### src/rtl/multicycle_ctrl.sv
// ---------------------------------------------------------------------------
// multicycle_ctrl
// Control unit for a small multicycle MIPS-like core.
// It sequences IDLE -> FETCH -> DECODE -> EXEC -> [MEM] -> [WB] for the
// instructions add, sub, and, or, xor, slt, addi, andi, ori, lw, sw, beq,
// bne and j. It stops in HALT after N_INSTR retired instructions, or at once
// (with err) on an undecodable instruction.
//
// Ports
//   clk        : clock, rising edge
//   rst_n      : asynchronous active-low reset
//   start      : begin a run (only looked at in IDLE / HALT)
//   instr      : instruction word from instruction memory
//   zero       : ALU zero flag, used by beq / bne in EXEC
//   pc_clr     : clear PC (cycle that start is accepted)
//   pc_we      : PC write enable
//   pc_src     : PC source (00 pc+1, 01 branch, 10 jump)
//   ir_we      : instruction register write enable
//   reg_we     : register file write enable
//   reg_dst    : destination register select (0 rt, 1 rd)
//   mem_to_reg : write-back source (1 = memory data)
//   mem_re     : data memory read strobe
//   mem_we     : data memory write strobe
//   ext_sel    : immediate extension (0 sign, 1 zero)
//   alu_src_b  : ALU operand B (0 register, 1 immediate)
//   alu_op     : ALU operation (add 000, sub 001, and 010, or 011, xor 100, slt 101)
//   busy       : high in FETCH..WB
//   done       : high in HALT
//   err        : illegal instruction seen (held in HALT)
//   state      : current state encoding
// ---------------------------------------------------------------------------
module multicycle_ctrl #(
    parameter int unsigned N_INSTR = 28
) (
    input  logic        clk,
    input  logic        rst_n,
    input  logic        start,
    input  logic [31:0] instr,
    input  logic        zero,
    output logic        pc_clr,
    output logic        pc_we,
    output logic        ir_we,
    output logic        reg_we,
    output logic        reg_dst,
    output logic        mem_to_reg,
    output logic        mem_re,
    output logic        mem_we,
    output logic        ext_sel,
    output logic        alu_src_b,
    output logic        busy,
    output logic        done,
    output logic        err,
    output logic [1:0]  pc_src,
    output logic [2:0]  alu_op,
    output logic [2:0]  state
);

    typedef enum logic [2:0] {
        S_IDLE   = 3'd0,
        S_FETCH  = 3'd1,
        S_DECODE = 3'd2,
        S_EXEC   = 3'd3,
        S_MEM    = 3'd4,
        S_WB     = 3'd5,
        S_HALT   = 3'd6
    } state_t;

    typedef enum logic [2:0] {
        CL_R    = 3'd0,
        CL_IALU = 3'd1,
        CL_LW   = 3'd2,
        CL_SW   = 3'd3,
        CL_BEQ  = 3'd4,
        CL_BNE  = 3'd5,
        CL_J    = 3'd6,
        CL_ILL  = 3'd7
    } class_t;

    localparam logic [4:0] LAST_CNT = 5'(N_INSTR);

    state_t     state_q, state_d;
    logic [4:0] cnt_q, cnt_d;
    logic [5:0] op_q;
    logic [5:0] funct_q;
    logic       err_q, err_d;

    class_t     dec_class;
    logic [2:0] dec_alu_op;
    logic       dec_ext;
    logic [4:0] cnt_inc;
    logic       retire;

    // Only opcode and funct drive control; the register and immediate
    // fields go straight to the datapath.
    logic unused_instr;
    assign unused_instr = ^instr[25:6];

    // -----------------------------------------------------------------------
    // State, retire counter, latched opcode/funct and error flag
    // -----------------------------------------------------------------------
    always_ff @(posedge clk or negedge rst_n) begin
        if (!rst_n) begin
            state_q <= S_IDLE;
            cnt_q   <= '0;
            op_q    <= '0;
            funct_q <= '0;
            err_q   <= 1'b0;
        end else begin
            state_q <= state_d;
            cnt_q   <= cnt_d;
            err_q   <= err_d;
            // Capture decode fields together with the IR so decode never
            // depends on instr changing after FETCH.
            if (ir_we) begin
                op_q    <= instr[31:26];
                funct_q <= instr[5:0];
            end
        end
    end

    // -----------------------------------------------------------------------
    // Instruction decode from the latched fields
    // -----------------------------------------------------------------------
    always_comb begin
        dec_class  = CL_ILL;
        dec_alu_op = 3'b000;
        dec_ext    = 1'b0;
        case (op_q)
            6'b000000: begin
                case (funct_q)
                    6'b100000: begin dec_class = CL_R; dec_alu_op = 3'b000; end
                    6'b100010: begin dec_class = CL_R; dec_alu_op = 3'b001; end
                    6'b100100: begin dec_class = CL_R; dec_alu_op = 3'b010; end
                    6'b100101: begin dec_class = CL_R; dec_alu_op = 3'b011; end
                    6'b100110: begin dec_class = CL_R; dec_alu_op = 3'b100; end
                    6'b101010: begin dec_class = CL_R; dec_alu_op = 3'b101; end
                    default:   dec_class = CL_ILL;
                endcase
            end
            6'b001000: begin dec_class = CL_IALU; dec_alu_op = 3'b000; end
            6'b001100: begin dec_class = CL_IALU; dec_alu_op = 3'b010; dec_ext = 1'b1; end
            6'b001101: begin dec_class = CL_IALU; dec_alu_op = 3'b011; dec_ext = 1'b1; end
            6'b100011: begin dec_class = CL_LW;   dec_alu_op = 3'b000; end
            6'b101011: begin dec_class = CL_SW;   dec_alu_op = 3'b000; end
            6'b000100: begin dec_class = CL_BEQ;  dec_alu_op = 3'b001; end
            6'b000101: begin dec_class = CL_BNE;  dec_alu_op = 3'b001; end
            6'b000010: begin dec_class = CL_J;    dec_alu_op = 3'b000; end
            default:   dec_class = CL_ILL;
        endcase
    end

    assign cnt_inc = cnt_q + 5'd1;

    // -----------------------------------------------------------------------
    // Next state and control outputs
    // -----------------------------------------------------------------------
    always_comb begin
        state_d    = state_q;
        cnt_d      = cnt_q;
        err_d      = err_q;
        retire     = 1'b0;
        pc_clr     = 1'b0;
        pc_we      = 1'b0;
        ir_we      = 1'b0;
        reg_we     = 1'b0;
        reg_dst    = 1'b0;
        mem_to_reg = 1'b0;
        mem_re     = 1'b0;
        mem_we     = 1'b0;
        ext_sel    = 1'b0;
        alu_src_b  = 1'b0;
        pc_src     = 2'b00;
        alu_op     = 3'b000;

        case (state_q)
            S_IDLE, S_HALT: begin
                // rst_n gating keeps pc_clr low while reset is held even
                // if start is already high.
                if (start && rst_n) begin
                    pc_clr  = 1'b1;
                    cnt_d   = '0;
                    err_d   = 1'b0;
                    state_d = S_FETCH;
                end
            end
            S_FETCH: begin
                ir_we   = 1'b1;
                pc_we   = 1'b1;
                state_d = S_DECODE;
            end
            S_DECODE: begin
                if (dec_class == CL_ILL) begin
                    err_d   = 1'b1;
                    state_d = S_HALT;
                end else begin
                    state_d = S_EXEC;
                end
            end
            S_EXEC: begin
                alu_op    = dec_alu_op;
                ext_sel   = dec_ext;
                alu_src_b = (dec_class == CL_IALU) || (dec_class == CL_LW) ||
                            (dec_class == CL_SW);
                case (dec_class)
                    CL_R, CL_IALU: state_d = S_WB;
                    CL_LW, CL_SW:  state_d = S_MEM;
                    CL_BEQ: begin
                        retire = 1'b1;
                        if (zero) begin
                            pc_we  = 1'b1;
                            pc_src = 2'b01;
                        end
                    end
                    CL_BNE: begin
                        retire = 1'b1;
                        if (!zero) begin
                            pc_we  = 1'b1;
                            pc_src = 2'b01;
                        end
                    end
                    CL_J: begin
                        retire = 1'b1;
                        pc_we  = 1'b1;
                        pc_src = 2'b10;
                    end
                    default: state_d = S_IDLE;
                endcase
            end
            S_MEM: begin
                if (dec_class == CL_LW) begin
                    mem_re  = 1'b1;
                    state_d = S_WB;
                end else begin
                    mem_we = 1'b1;
                    retire = 1'b1;
                end
            end
            S_WB: begin
                reg_we     = 1'b1;
                reg_dst    = (dec_class == CL_R);
                mem_to_reg = (dec_class == CL_LW);
                retire     = 1'b1;
            end
            default: state_d = S_IDLE;
        endcase

        // Every retire cycle shares the same exit: next FETCH, or HALT once
        // the run length is reached.
        if (retire) begin
            cnt_d   = cnt_inc;
            state_d = (cnt_inc == LAST_CNT) ? S_HALT : S_FETCH;
        end
    end

    assign state = state_q;
    assign busy  = (state_q == S_FETCH) || (state_q == S_DECODE) ||
                   (state_q == S_EXEC)  || (state_q == S_MEM)    ||
                   (state_q == S_WB);
    assign done  = (state_q == S_HALT);
    assign err   = err_q;

endmodule

### config.mk
export PLATFORM = asap7
export DESIGN_NAME = multicycle_ctrl
export DESIGN_NICKNAME = d
export VERILOG_FILES = /design/src/rtl/multicycle_ctrl.sv
export SDC_FILE = /design/constraint.sdc
export NUM_CORES = 1
export LEC_CHECK = 0
export ABC_AREA = 0
export BUFFER_PORTS_ARGS = -buffer_cell BUFx2_ASAP7_75t_R
export CAP_MARGIN = 40
export CELL_PAD_IN_SITES_DETAIL_PLACEMENT = 1
export CELL_PAD_IN_SITES_GLOBAL_PLACEMENT = 2
export CORE_MARGIN = 1
export CORE_UTILIZATION = 32
export CORNER = BC
export CTS_CLUSTER_SIZE = 20
export DETAILED_ROUTE_END_ITERATION = 6
export HOLD_SLACK_MARGIN = 12.0
export PLACE_DENSITY_LB_ADDON = 0.1
export SLEW_MARGIN = 20
export SYNTH_ARGS = -nofsm -noshare
export SYNTH_HDL_FRONTEND = slang
export SYNTH_SLANG_ARGS = --single-unit
### constraint.sdc
# times in ps, capacitances in fF
create_clock -name clk -period 230 [get_ports clk]
set_input_delay 34.5 -clock clk [delete_from_list [all_inputs] [get_ports clk]]
set_output_delay 34.5 -clock clk [all_outputs]
set_load 0.5 [all_outputs]
Word level (Yosys, flattened, before mapping). Index checks and enable logic that the tools add are counted.

Register bits after elaboration: 21. Input bits: 36. Word-level logic and storage cells: 105. Output and inout port bits: 21.

Add/sub/neg operators: 1. Eq/ne operators: 34. Muxes and demuxes: 41. Reductions and logical operators: 24.

Operators by type and width (number): $eq 6x6->1 const B (8); $eq 3x3->1 const B (7); $mux 3 (7); $pmux 3 s7 (1); $mux 1 (20); $eq 6x4->1 const B (3); $pmux 3 s6 (1); $mux 5 (3); $pmux 3 s5 (1); $eq 3x2->1 const B (4); $eq 6x3->1 const B (2); $pmux 3 s4 (1); $reduce_or 2->1 (5); $ne 3x3->1 const B (3); $pmux 3 s3 (1); $eq 3x1->1 const B (2); $eq 6x2->1 const B (1); $logic_not 3->1 (2); $logic_not 6->1 (1); $logic_or 1x1->1 (6); $ne 2x2->1 const B (3); $pmux 1 s3 (2); $pmux 2 s3 (1); $reduce_bool 2->1 (3); other kinds (10) (12).

Depth between registers and ports, before layout. Gate-level depths: netlist of the first run.

Depth in word-level cells: 10. Gate-level depth with buffers: 8. Mapped depth without buffers: 6.

Worst setup path before layout of the first run. No wires, ideal clock.

Kind: flip-flop to output port. Start: register op_q[5]. End: output pc_we. Cell stages (with the launch flop): 7. Arrival: 161.4 ps. Path slack: 34.1 ps. Path through: DFFASRHQNx1 -> BUFx6f -> OR5x1 -> AO31x2 -> XNOR2x1 -> AND4x2 -> OR3x1.

Word-level cells in the longest chain between the ends: 6. Elaborated cells between the ends (all ways): 16. Those cells by class: eq/ne: 11; mux: 3; reduce/logical: 2.

Ends and longest elaborated chain: from (decl) (line 83) `logic [5:0] op_q;`; from (signal assigned) (line 115) `op_q <= instr[31:26];`; $eq 6x4->1 (line 128) `case (op_q)`; $reduce_or 3->1 (no line); $pmux 3 s7 (*) (line 128); $eq 3x3->1 (line 204) `case (dec_class)`; $pmux 1 s3 (*) (line 204); $pmux 1 s2 (*) (line 175) `case (state_q)`; to (decl) (line 41) `output logic pc_we,`.

Every way passes the cells marked *; elsewhere a longest branch is shown, timed or not.

Worst setup path in the final report of the first run.
Start: register op_q[2]. End: output reg_dst.

Word-level cells in the longest chain between the ends: 5. Elaborated cells between the ends (all ways): 13. Those cells by class: eq/ne: 8; mux: 2; reduce/logical: 3.

Ends and longest elaborated chain: $eq 6x4->1 (line 128); $reduce_or 3->1 (no line); $pmux 3 s7 (*) (line 128); $logic_not 3->1 (*) (line 240) `reg_dst = (dec_class == CL_R);`; $mux 1 (*) (line 175); to (decl) (line 44) `output logic reg_dst,`.

Marks and branches as above.

==> run metrics, run 1 <==
Initial DRC Count 49; crit end category output pin; Final Hold Vio Count 0; Cells after Synth 188; starting density of the core 0.333; cells along the critical path BUFx6f -> AO21x1 -> AND3x1 -> OA31x2 -> AND2x4 -> AND4x1 -> BUFx3; Power Density approximately 36000 mW/mm^2; TritonCTS Buffers 3; cell area after synthesis between 20 and 25 um^2; Yosys warning count 1; Max Cap Viol 0; Setup CP Type flip-flop to output pin; via count about 2000; Seq cells post-synth 21; reg-to-reg startpoint op_q[3]; fmax 3980 MHz; Clock transition at path regs 28 ps; vias in the first global route a little under 2000; top post-synthesis cells by area DFFASRHQNx1 (33%), AO21x1 (7.7%), NOR2x1 (6.6%); post-synth cell types 41; CP delay by family, top simple AND/OR/NAND/NOR gates; Die ar. roughly 110 um^2; clock root buffer master BUFx2; sequential fraction of the synthesis area 0.333; Synth area leader DFFASRHQNx1; TritonRoute pass-1 iters 2; fin. max-slew vios 0; GRT Residual Overflow 0; Final Cycle Share 1.09; FILL cells between 500 and 600; syn avg cell area between 0.1 and 0.15 um^2; violated checks negative setup slack; Setup TNS -129 ps; Critical Path Source Type flip-flop; Util after Layout 0.457; crit path from op_q[2]; Die Height 10.6 um; final setup vio count 8; post-route ant nets 0; Synth top area share 0.333; ant diodes 0; layout cell share with drive strength beyond 1 0.463; row cnt 31; vias per cell ~5.7; first-pass GRT wire length roughly 860 um; peak supply drop about 5.6 mV; min-delay worst type primary input to flip-flop; port bufs 36; clock tree buffer depth 2; Least-Margin Pin Slew 44.1 ps; min cycle time layout approximately 250 ps; largest net degree at the start of global routing 15; clock skew 3.93 ps; Nets 320; CORE AREA a little over 70 um^2; RD Place Congestion 0.540; R2R Setup Slk around 7.5 ps; I/O pins 57; CP Data Required Time around 200 ps; Layout area overhead 37.2%; worst path bufs/invs 2; Post-Route WL 538 um; wire per inst about 1.6 um; Worst Slack Setup Final -21.1 ps; RSZ-0062 raised after global routing yes; Max transition margin 0.862; leakage between 0.015 and 0.02 uW; status complete, but fails checks; CTS tree done; hold wc startpoint instr[1]; crit path max-delay cell type DFFASRHQNx1; Worst EP arrival ~220 ps; critical path peak fanout 5; Die X 10.6 um; DRC viols 0; GRT Util Overall 0.0590; crit-path max cell delay ~57 ps; DP Wirelength between 400 and 500 um; Clock Sinks 21; clock latency on the worst-skew pair around 36 ps; htree depth 1
==> report_power, final <==
group	total (uW)	switching [uW]	internal [uW]
sequential	286	67.6	219
combinational	821	379	441
clock	90.9	43.7	47.2
total	1200	491	707
==> flip-flops by register name, indices dropped and copies added (netlist names) <==
signal / cells
funct_q: 6
op_q: 6
cnt_q: 5
state: 3
err: 1
==> final timing paths <==
kind	endpoint	depth (start not counted)
worst max-delay path	reg_dst	7
worst min-delay path	funct_q[1]	3
worst max register to register	cnt_q[2]	8
worst min register to register	err	2
max in group asynchronous	funct_q[5]	3
min in group asynchronous	funct_q[3]	3
==> cell usage after synthesis <==
master / instances
AND4x1: 6
OAI21x1: 2
AO31x2: 1
NAND3x1: 2
AO22x2: 1
AO21x2: 6
BUFx2: 2
MAJx2: 1
AO221x1: 1
XNOR2x1: 1
XOR2x2: 1
AO32x1: 1
OR4x1: 1
OA211x2: 3
AND2x2: 15
BUFx3: 2
DFFASRHQNx1: 21
OA21x2: 1
OA31x2: 1
INVx1: 18
NAND2x1: 10
AND3x1: 16
AOI22x1: 1
INVx3: 2
AO22x1: 1
AO21x1: 21
BUFx6f: 8
TIEHIx1: 1
OR5x1: 2
INVx2: 3
AOI21x1: 1
AND3x2: 2
NOR2x1: 18
NOR3x1: 2
AND4x2: 1
AND2x4: 1
XNOR2x2: 1
OR3x1: 6
AO211x2: 1
OR3x2: 1
AND5x1: 2
==> kinds of logic after synthesis <==
group,after synthesis,share of synthesized area
AO/OA/AOI/OAI,42,0.193
XOR/XNOR,3,0.0207
adder cells (fa/ha/maj),1,0.00548
buffers and inverters,35,0.108
flip-flops,21,0.333
other,1,0.00183
AND/OR/NAND/NOR,85,0.338
==> stage by stage <==
| step | area [um^2] | total power (uW) | cells | hold WS, ps | worst slack [ps] |
|---|---|---|---|---|---|
| floorplan | 24.8 | 891 | 208 | 17.6 | 34.1 |
| global placement | 29.2 | 988 | 309 | 39.5 | 10.1 |
| detailed placement | 29.2 | 989 | 309 | 39.5 | 10.1 |
| CTS | 32.6 | 1190 | 343 | 19.2 | -21.2 |
| global route | 32.8 | 1240 | 345 | 17.8 | -28.7 |
| finish | 32.8 | 1200 | 345 | 19.7 | -21.1 |
==> cells in the final DEF (no fill, tap or decap), types with 9 or more instances in the layout <==
cell type,Yosys,routed
AND2x2,15,13
AND3x1,16,16
AO21x1,21,21
BUFx2,2,47
BUFx3,2,33
DFFASRHQNx1,21,21
INVx1,18,17
NAND2x1,10,9
NOR2x1,18,18
TIEHIx1,1,21
==> final cells by class <==
class                   count  area, um^2  share of cell area
clock buffers               4       0.452              0.0138
tie cells                  21       0.919              0.0280
multi-input cells         131        13.6               0.414
well taps                  62        1.81              0.0551
inverters                  23        1.12              0.0342
flip-flops and latches     21        7.96               0.242
repair buffers             83        6.97               0.212
==> timing repair <==
item | 4_1_cts | 5_1_grt
pin swaps | 11 | 2
gates cloned | 0 | 0
hold buffers | 14 | 0
setup endpoints to repair | 9 | 10
hold endpoints to repair | 19 | 0
setup buffers | 16 | 2
resized for setup | 11 | 2
==> worst register-to-register path, delay by kind of cell, from the launching register on <==
kind,cells,stage delay (ps)
buffers and inverters,3,49
DFF,1,61
AOI/OAI and AO/OA,3,51
and+or+nand+nor,2,50
==> layer usage <==
metal,global-route usage,vias up,wire length (um),share of wire
M6,0,0,0,0
M5,0.0139,0,11,0.020
M4,0.0224,12,48,0.089
M1,-,807,-,-
M3,0.117,73,247,0.46
M7,0,-,0,0
M2,0.133,1069,230,0.43
(Power assumes the default switching activity.)
==> inputs of run 2 (changes only) <==
--- a/config.mk
+++ b/config.mk
@@ -17,6 +17,7 @@
 export DETAILED_ROUTE_END_ITERATION = 6
 export HOLD_SLACK_MARGIN = 12.0
 export PLACE_DENSITY_LB_ADDON = 0.1
+export REMOVE_ABC_BUFFERS = 1
 export SLEW_MARGIN = 20
 export SYNTH_ARGS = -nofsm -noshare
 export SYNTH_HDL_FRONTEND = slang
==> run metrics, run 2 (synthesis results as in run 1) <==
Layout area overhead 40.8%; DP Cell Count 312 (+0.97%); post-route ant nets 0 (unchanged); starting density of the core 0.333 (unchanged); ant diodes 0 (unchanged); Final Instance Count excl. Fillers 356 (+3.2%); CTS tree done; GRT Util Overall 0.0627 (+0.00369); Final Cycle Share 1.10 (+0.00676); clock latency on the worst-skew pair 37 ps (about the same); Worst EP arrival 218 ps (+2 ps); DP Wirelength 417 um (+0.36%); fmax 3960 MHz (-0.61%); Initial DRC Count 45 (-8.2%); DRC viols 0 (unchanged); crit end category output pin; wire per inst 1.61 um (+3.2%); Die Height 10.6 um (unchanged); M4 wire len 32 um (-33%); row cnt 31 (unchanged); RSZ-0062 raised after global routing yes; Die ar. 113 um^2 (unchanged); largest net degree at the start of global routing 18 (+3); RD Place Congestion 0.525 (-2.8%); clock root buffer master BUFx2; Least-Margin Pin Slew 43.7 ps (-0.362 ps); Worst Slack Setup Final -22.7 ps (-1.55 ps); Max transition margin 0.863 (+0.00113); dpl cell area 29.4 um^2 (+0.70%); min-delay worst type primary input to async pin; Final Hold Vio Count 0 (unchanged); GRT Residual Overflow 0 (unchanged); critical path peak fanout 6 (+1); violated checks negative setup slack; M3 wire length 286 um (+16%); top flop regs funct_q (6), op_q (6), cnt_q (5); Nets 331 (+3.4%); Die X 10.6 um (unchanged); via count 2040 (+4.0%); CP Data Required Time 196 ps (about the same); final setup vio count 8 (unchanged); Max Cap Viol 0 (unchanged); first-pass GRT wire length 910 um (+5.4%); post-route M2 wirelength 233 um (+1.3%); fin. max-slew vios 0 (unchanged); TritonCTS Buffers 3 (unchanged); vias per cell 5.73 (+0.81%); most common cell after layout, fill and taps aside BUFx2; layout cell share with drive strength beyond 1 0.480 (+0.0167); clock tree buffer depth 2 (unchanged); leakage 0.0198 uW (+4.1%); vias in the first global route 1984 (+0.71%); Clock Sinks 21 (unchanged); port bufs 36 (unchanged); Critical Path Source Type flip-flop; peak supply drop 6.26 mV (+11%); Post-Route WL 573 um (+6.5%); most frequent cells in the layout BUFx2 (48), BUFx3 (43), AO21x1 (21), DFFASRHQNx1 (21), TIEHIx1 (21); Util after Layout 0.469 (+0.0118); min cycle time layout 253 ps (+1.55 ps); status complete, but fails checks; htree depth 1 (unchanged); CORE AREA 71.9 um^2 (unchanged); Power Density 36700 mW/mm^2 (+0.69%); I/O pins 57 (unchanged); post-route cell area 33.7 um^2 (+2.6%); Clock transition at path regs 30 ps (+2 ps); pre-CTS setup slack 7.24 ps (-2.89 ps); TritonRoute pass-1 iters 2 (unchanged); clock skew 3.18 ps (-0.749 ps); Setup CP Type flip-flop to output pin
==> run 2: cell count changes in the layout (fill, tap and decap cells not counted) <==
cell,before,now
INVx1,17,18
AND3x2,1,2
INVx3,2,1
NOR2x2,0,1
NAND2x1,9,10
INVx2,4,3
BUFx3,33,43
NOR2x1,18,17
INVx4,0,1
AND3x4,1,0
NAND2x2,1,0
BUFx2,47,48
==> run 2: worst paths after layout <==
kind | to | slack (ps) | cells past startpoint | start
worst min register to register | err | 49 | 2 | err
max in group asynchronous | funct_q[4] | 189 | 3 | rst_n
worst max-delay path | pc_we | -23 | 8 | op_q[2]
min in group clk | funct_q[0] | 19 | 3 | instr[0]
worst min-delay path | err | 18 | 3 | rst_n
worst max register to register | cnt_q[1] | 12 | 9 | op_q[5]
==> run 2: power by group <==
group          internal (uW)  leakage, uW  switching (uW)  total [uW]
Combinational            469       0.0171             390         860
Clock                   47.5     0.000359            49.1        96.6
Sequential               219      0.00235            62.3         281
Total                    735       0.0198             502        1240
==> run 2: stage by stage <==
stage | hold slack, ps | total power, uW | TNS (ps)
floorplan | 17.6 | 813 | 0
CTS | 17.4 | 1190 | -142
global route | 16.3 | 1290 | -186
detailed placement | 39.7 | 1000 | 0
finish | 17.9 | 1240 | -125
global placement | 39.8 | 997 | 0
==> run 2: per-layer routing <==
metal,share of wire,track usage,up-vias
M1,-,-,830
M2,0.41,0.136,1106
M3,0.50,0.132,78
M4,0.056,0.0148,26
M5,0.037,0.0206,0
M6,0,0,0
M7,0,0,-
==> run 2: layout make-up <==
| cell class | count | area, um^2 |
|---|---|---|
| clock buffer | 4 | 0.452 |
| timing repair buffer | 94 | 7.92 |
| multi-input combinational | 131 | 13.5 |
| sequential | 21 | 7.96 |
| tie | 21 | 0.919 |
| fill | 552 | 38.2 |
| inverter | 23 | 1.12 |
| tap | 62 | 1.81 |
==> run 2: worst max-delay path, cell delays in order (launching register included) <==
cell and delay, ps:
DFFASRHQNx1 46, BUFx6f 17, INVx4 5, OR5x1 32
AO31x2 18, XNOR2x1 15, AND4x2 14, OR3x1 20
BUFx3 13
==> run 2: timing repair <==
action                     in CTS  in global routing
setup endpoints to repair      10                 11
pin swaps                      12                  8
hold endpoints to repair       16                  0
gates resized for setup        10                  3
gates cloned                    0                  1
setup buffers                  15                 10
hold buffers                   14                  0
==> inputs of run 3 (changes only) <==
--- a/config.mk
+++ b/config.mk
@@ -11,8 +11,9 @@
 export CELL_PAD_IN_SITES_DETAIL_PLACEMENT = 1
 export CELL_PAD_IN_SITES_GLOBAL_PLACEMENT = 2
 export CORE_MARGIN = 1
-export CORE_UTILIZATION = 32
+export CORE_UTILIZATION = 33
 export CORNER = BC
+export CTS_BUF_LIST = BUFx2_ASAP7_75t_R BUFx4_ASAP7_75t_R BUFx8_ASAP7_75t_R
 export CTS_CLUSTER_SIZE = 20
 export DETAILED_ROUTE_END_ITERATION = 6
 export HOLD_SLACK_MARGIN = 12.0
==> run metrics, run 3 (synthesis results as in run 1) <==
highest metal used M5; post-route M2 wirelength 215 um (-7.7%); I/O pins 57 (unchanged); Multi-input gate area 13.8 um^2 (+2.3%); fmax 3900 MHz (-1.4%); violated checks negative setup slack; largest net degree at the start of global routing 17 (-1); port bufs 36 (unchanged); layout cell share with drive strength beyond 1 0.477 (-0.00224); RD Place Congestion 0.528 (+0.51%); htree depth 1 (unchanged); clock root buffer master BUFx2; CP Data Required Time 196 ps (about the same); fin. max-slew vios 0 (unchanged); Switch Pwr 497 uW (-1.0%); GRT Util Overall 0.0617 (-0.000981); clock power share 0.057 (-0.021); Setup CP Type flip-flop to output pin; crit path max-delay cell type DFFASRHQNx1; Least-Margin Pin Slew 41.8 ps (-1.94 ps); Util after Layout 0.468 (-0.000810); vias in the first global route 2000 (+0.81%); cells along the critical path BUFx6f -> OR5x1 -> AO31x2 -> XNOR2x1 -> AND4x2 -> OR3x1 -> BUFx3; Clock transition at path regs 29 ps (about the same); clock skew 2.86 ps (-0.323 ps); Final Cycle Share 1.11 (+0.0150); Reg power frac 0.246 (+0.019); Final Hold Vio Count 0 (unchanged); dpl cell area 29.5 um^2 (+0.30%); Switching Fraction 0.421 (+0.0152); Comb pwr share 0.697 (+0.002); RSZ-0062 raised after global routing yes; crit end category output pin; ant diodes 0 (unchanged); top flop regs funct_q (6), op_q (6), cnt_q (5); final setup vio count 8 (unchanged); DP Wirelength 404 um (-3.0%); via count 1955 (-4.2%); Die ar. 111 um^2 (-2.5%); starting density of the core 0.337 (+0.00424); TritonCTS Buffers 3 (unchanged); TritonRoute pass-1 iters 3 (+1); Worst Slack Setup Final -26.1 ps (-3.46 ps); Max Cap Viol 0 (unchanged); M3 wire length 283 um (-1.0%); Layout area overhead 38.8%; crit-path max cell delay 50 ps (+4 ps); min cycle time layout 256 ps (+3.46 ps); status complete, but fails checks; clock tree buffer depth 2 (unchanged); Initial DRC Count 41 (-8.9%); Worst EP arrival 222 ps (+3 ps); vias per cell 5.60 (-2.2%); most frequent cells in the layout BUFx2 (48), BUFx3 (36), AO21x1 (21), DFFASRHQNx1 (21), TIEHIx1 (21); sequential cell area 7.96 um^2 (unchanged); Critical Path Source Type flip-flop; CP delay by family, top simple AND/OR/NAND/NOR gates; Max transition margin 0.870 (+0.00606); worst path bufs/invs 2 (-1); peak supply drop 5.46 mV (-13%); Nets 324 (-2.1%); row cnt 31 (unchanged); DRC viols 0 (unchanged); Pint 684 uW (-7.0%); GRT Residual Overflow 0 (unchanged); wire per inst 1.55 um (-3.9%); FILL cells 512 (-7.2%); Die Height 10.5 um (-1.2%); Die X 10.5 um (-1.2%); first-pass GRT wire length 877 um (-3.6%); clock latency on the worst-skew pair 36 ps (about the same); CORE AREA 71.0 um^2 (-1.3%); Post-Route WL 540 um (-5.8%); M4 wire len 24 um (-25%); pre-CTS setup slack 13.0 ps (+5.75 ps); post-route cell area 33.2 um^2 (-1.4%); Final Hold Slack 19.2 ps (+1.23 ps); Power Density 35600 mW/mm^2 (-3.2%); most common cell after layout, fill and taps aside BUFx2; post-route ant nets 0 (unchanged); min-delay worst type primary input to flip-flop; CTS tree done; critical path peak fanout 8 (+2); Clock Sinks 21 (unchanged); leakage 0.0194 uW (-2.1%)
-- run 3: worst paths after layout --
| path | start | endpoint | slack (ps) | depth (start not counted) |
|---|---|---|---|---|
| min in group asynchronous | rst_n | cnt_q[1] | 20 | 3 |
| worst min register to register | err | err | 50 | 2 |
| worst max register to register | op_q[5] | state[2] | 10 | 9 |
| worst min-delay path | instr[28] | op_q[2] | 19 | 3 |
| max in group asynchronous | rst_n | op_q[4] | 188 | 3 |
| worst max-delay path | op_q[5] | pc_we | -26 | 7 |
-- run 3: through the flow --
step	setup TNS [ps]	std cells	total power [uW]
after global placement	0	311	1010
after global routing	-241	349	1230
after CTS	-184	341	1140
after floorplan	0	196	813
final	-173	349	1180
after detailed placement	0	311	1010
-- run 3: power groups by stage --
stage / Clock [uW] / Sequential (uW) / Combinational [uW]
after floorplan: 0 / 339 / 474
after global placement: 0 / 306 / 700
after detailed placement: 0 / 306 / 700
after CTS: 68.7 / 292 / 775
after global routing: 72.5 / 297 / 861
final: 67.0 / 290 / 823
-- run 3: layout make-up --
type                    instances  share of cell area
repair buffers                 87               0.220
inverters                      23              0.0338
clock inverters                 1             0.00176
multi-input cells             131               0.416
clock buffers                   3             0.00659
tie cells                      21              0.0277
flip-flops and latches         21               0.240
well taps                      62              0.0545
-- run 3: per-layer routing --
metal / track usage / vias up
M7: 0 / -
M6: 0 / 0
M5: 0.0184 / 0
M4: 0.0162 / 26
M3: 0.134 / 54
M2: 0.129 / 1061
M1: - / 814
-- run 3: worst min-delay path: stages --
cell	delay (ps)
BUFx2	10
BUFx2	12
AO21x1	14
-- run 3: what timing repair did --
| item | 4_1_cts | 5_1_grt |
|---|---|---|
| setup buffers | 12 | 8 |
| pin swaps | 4 | 4 |
| endpoints found under the hold margin | 17 | 0 |
| hold buffers | 14 | 0 |
| gates resized for setup | 5 | 7 |
| setup endpoints to repair | 10 | 16 |
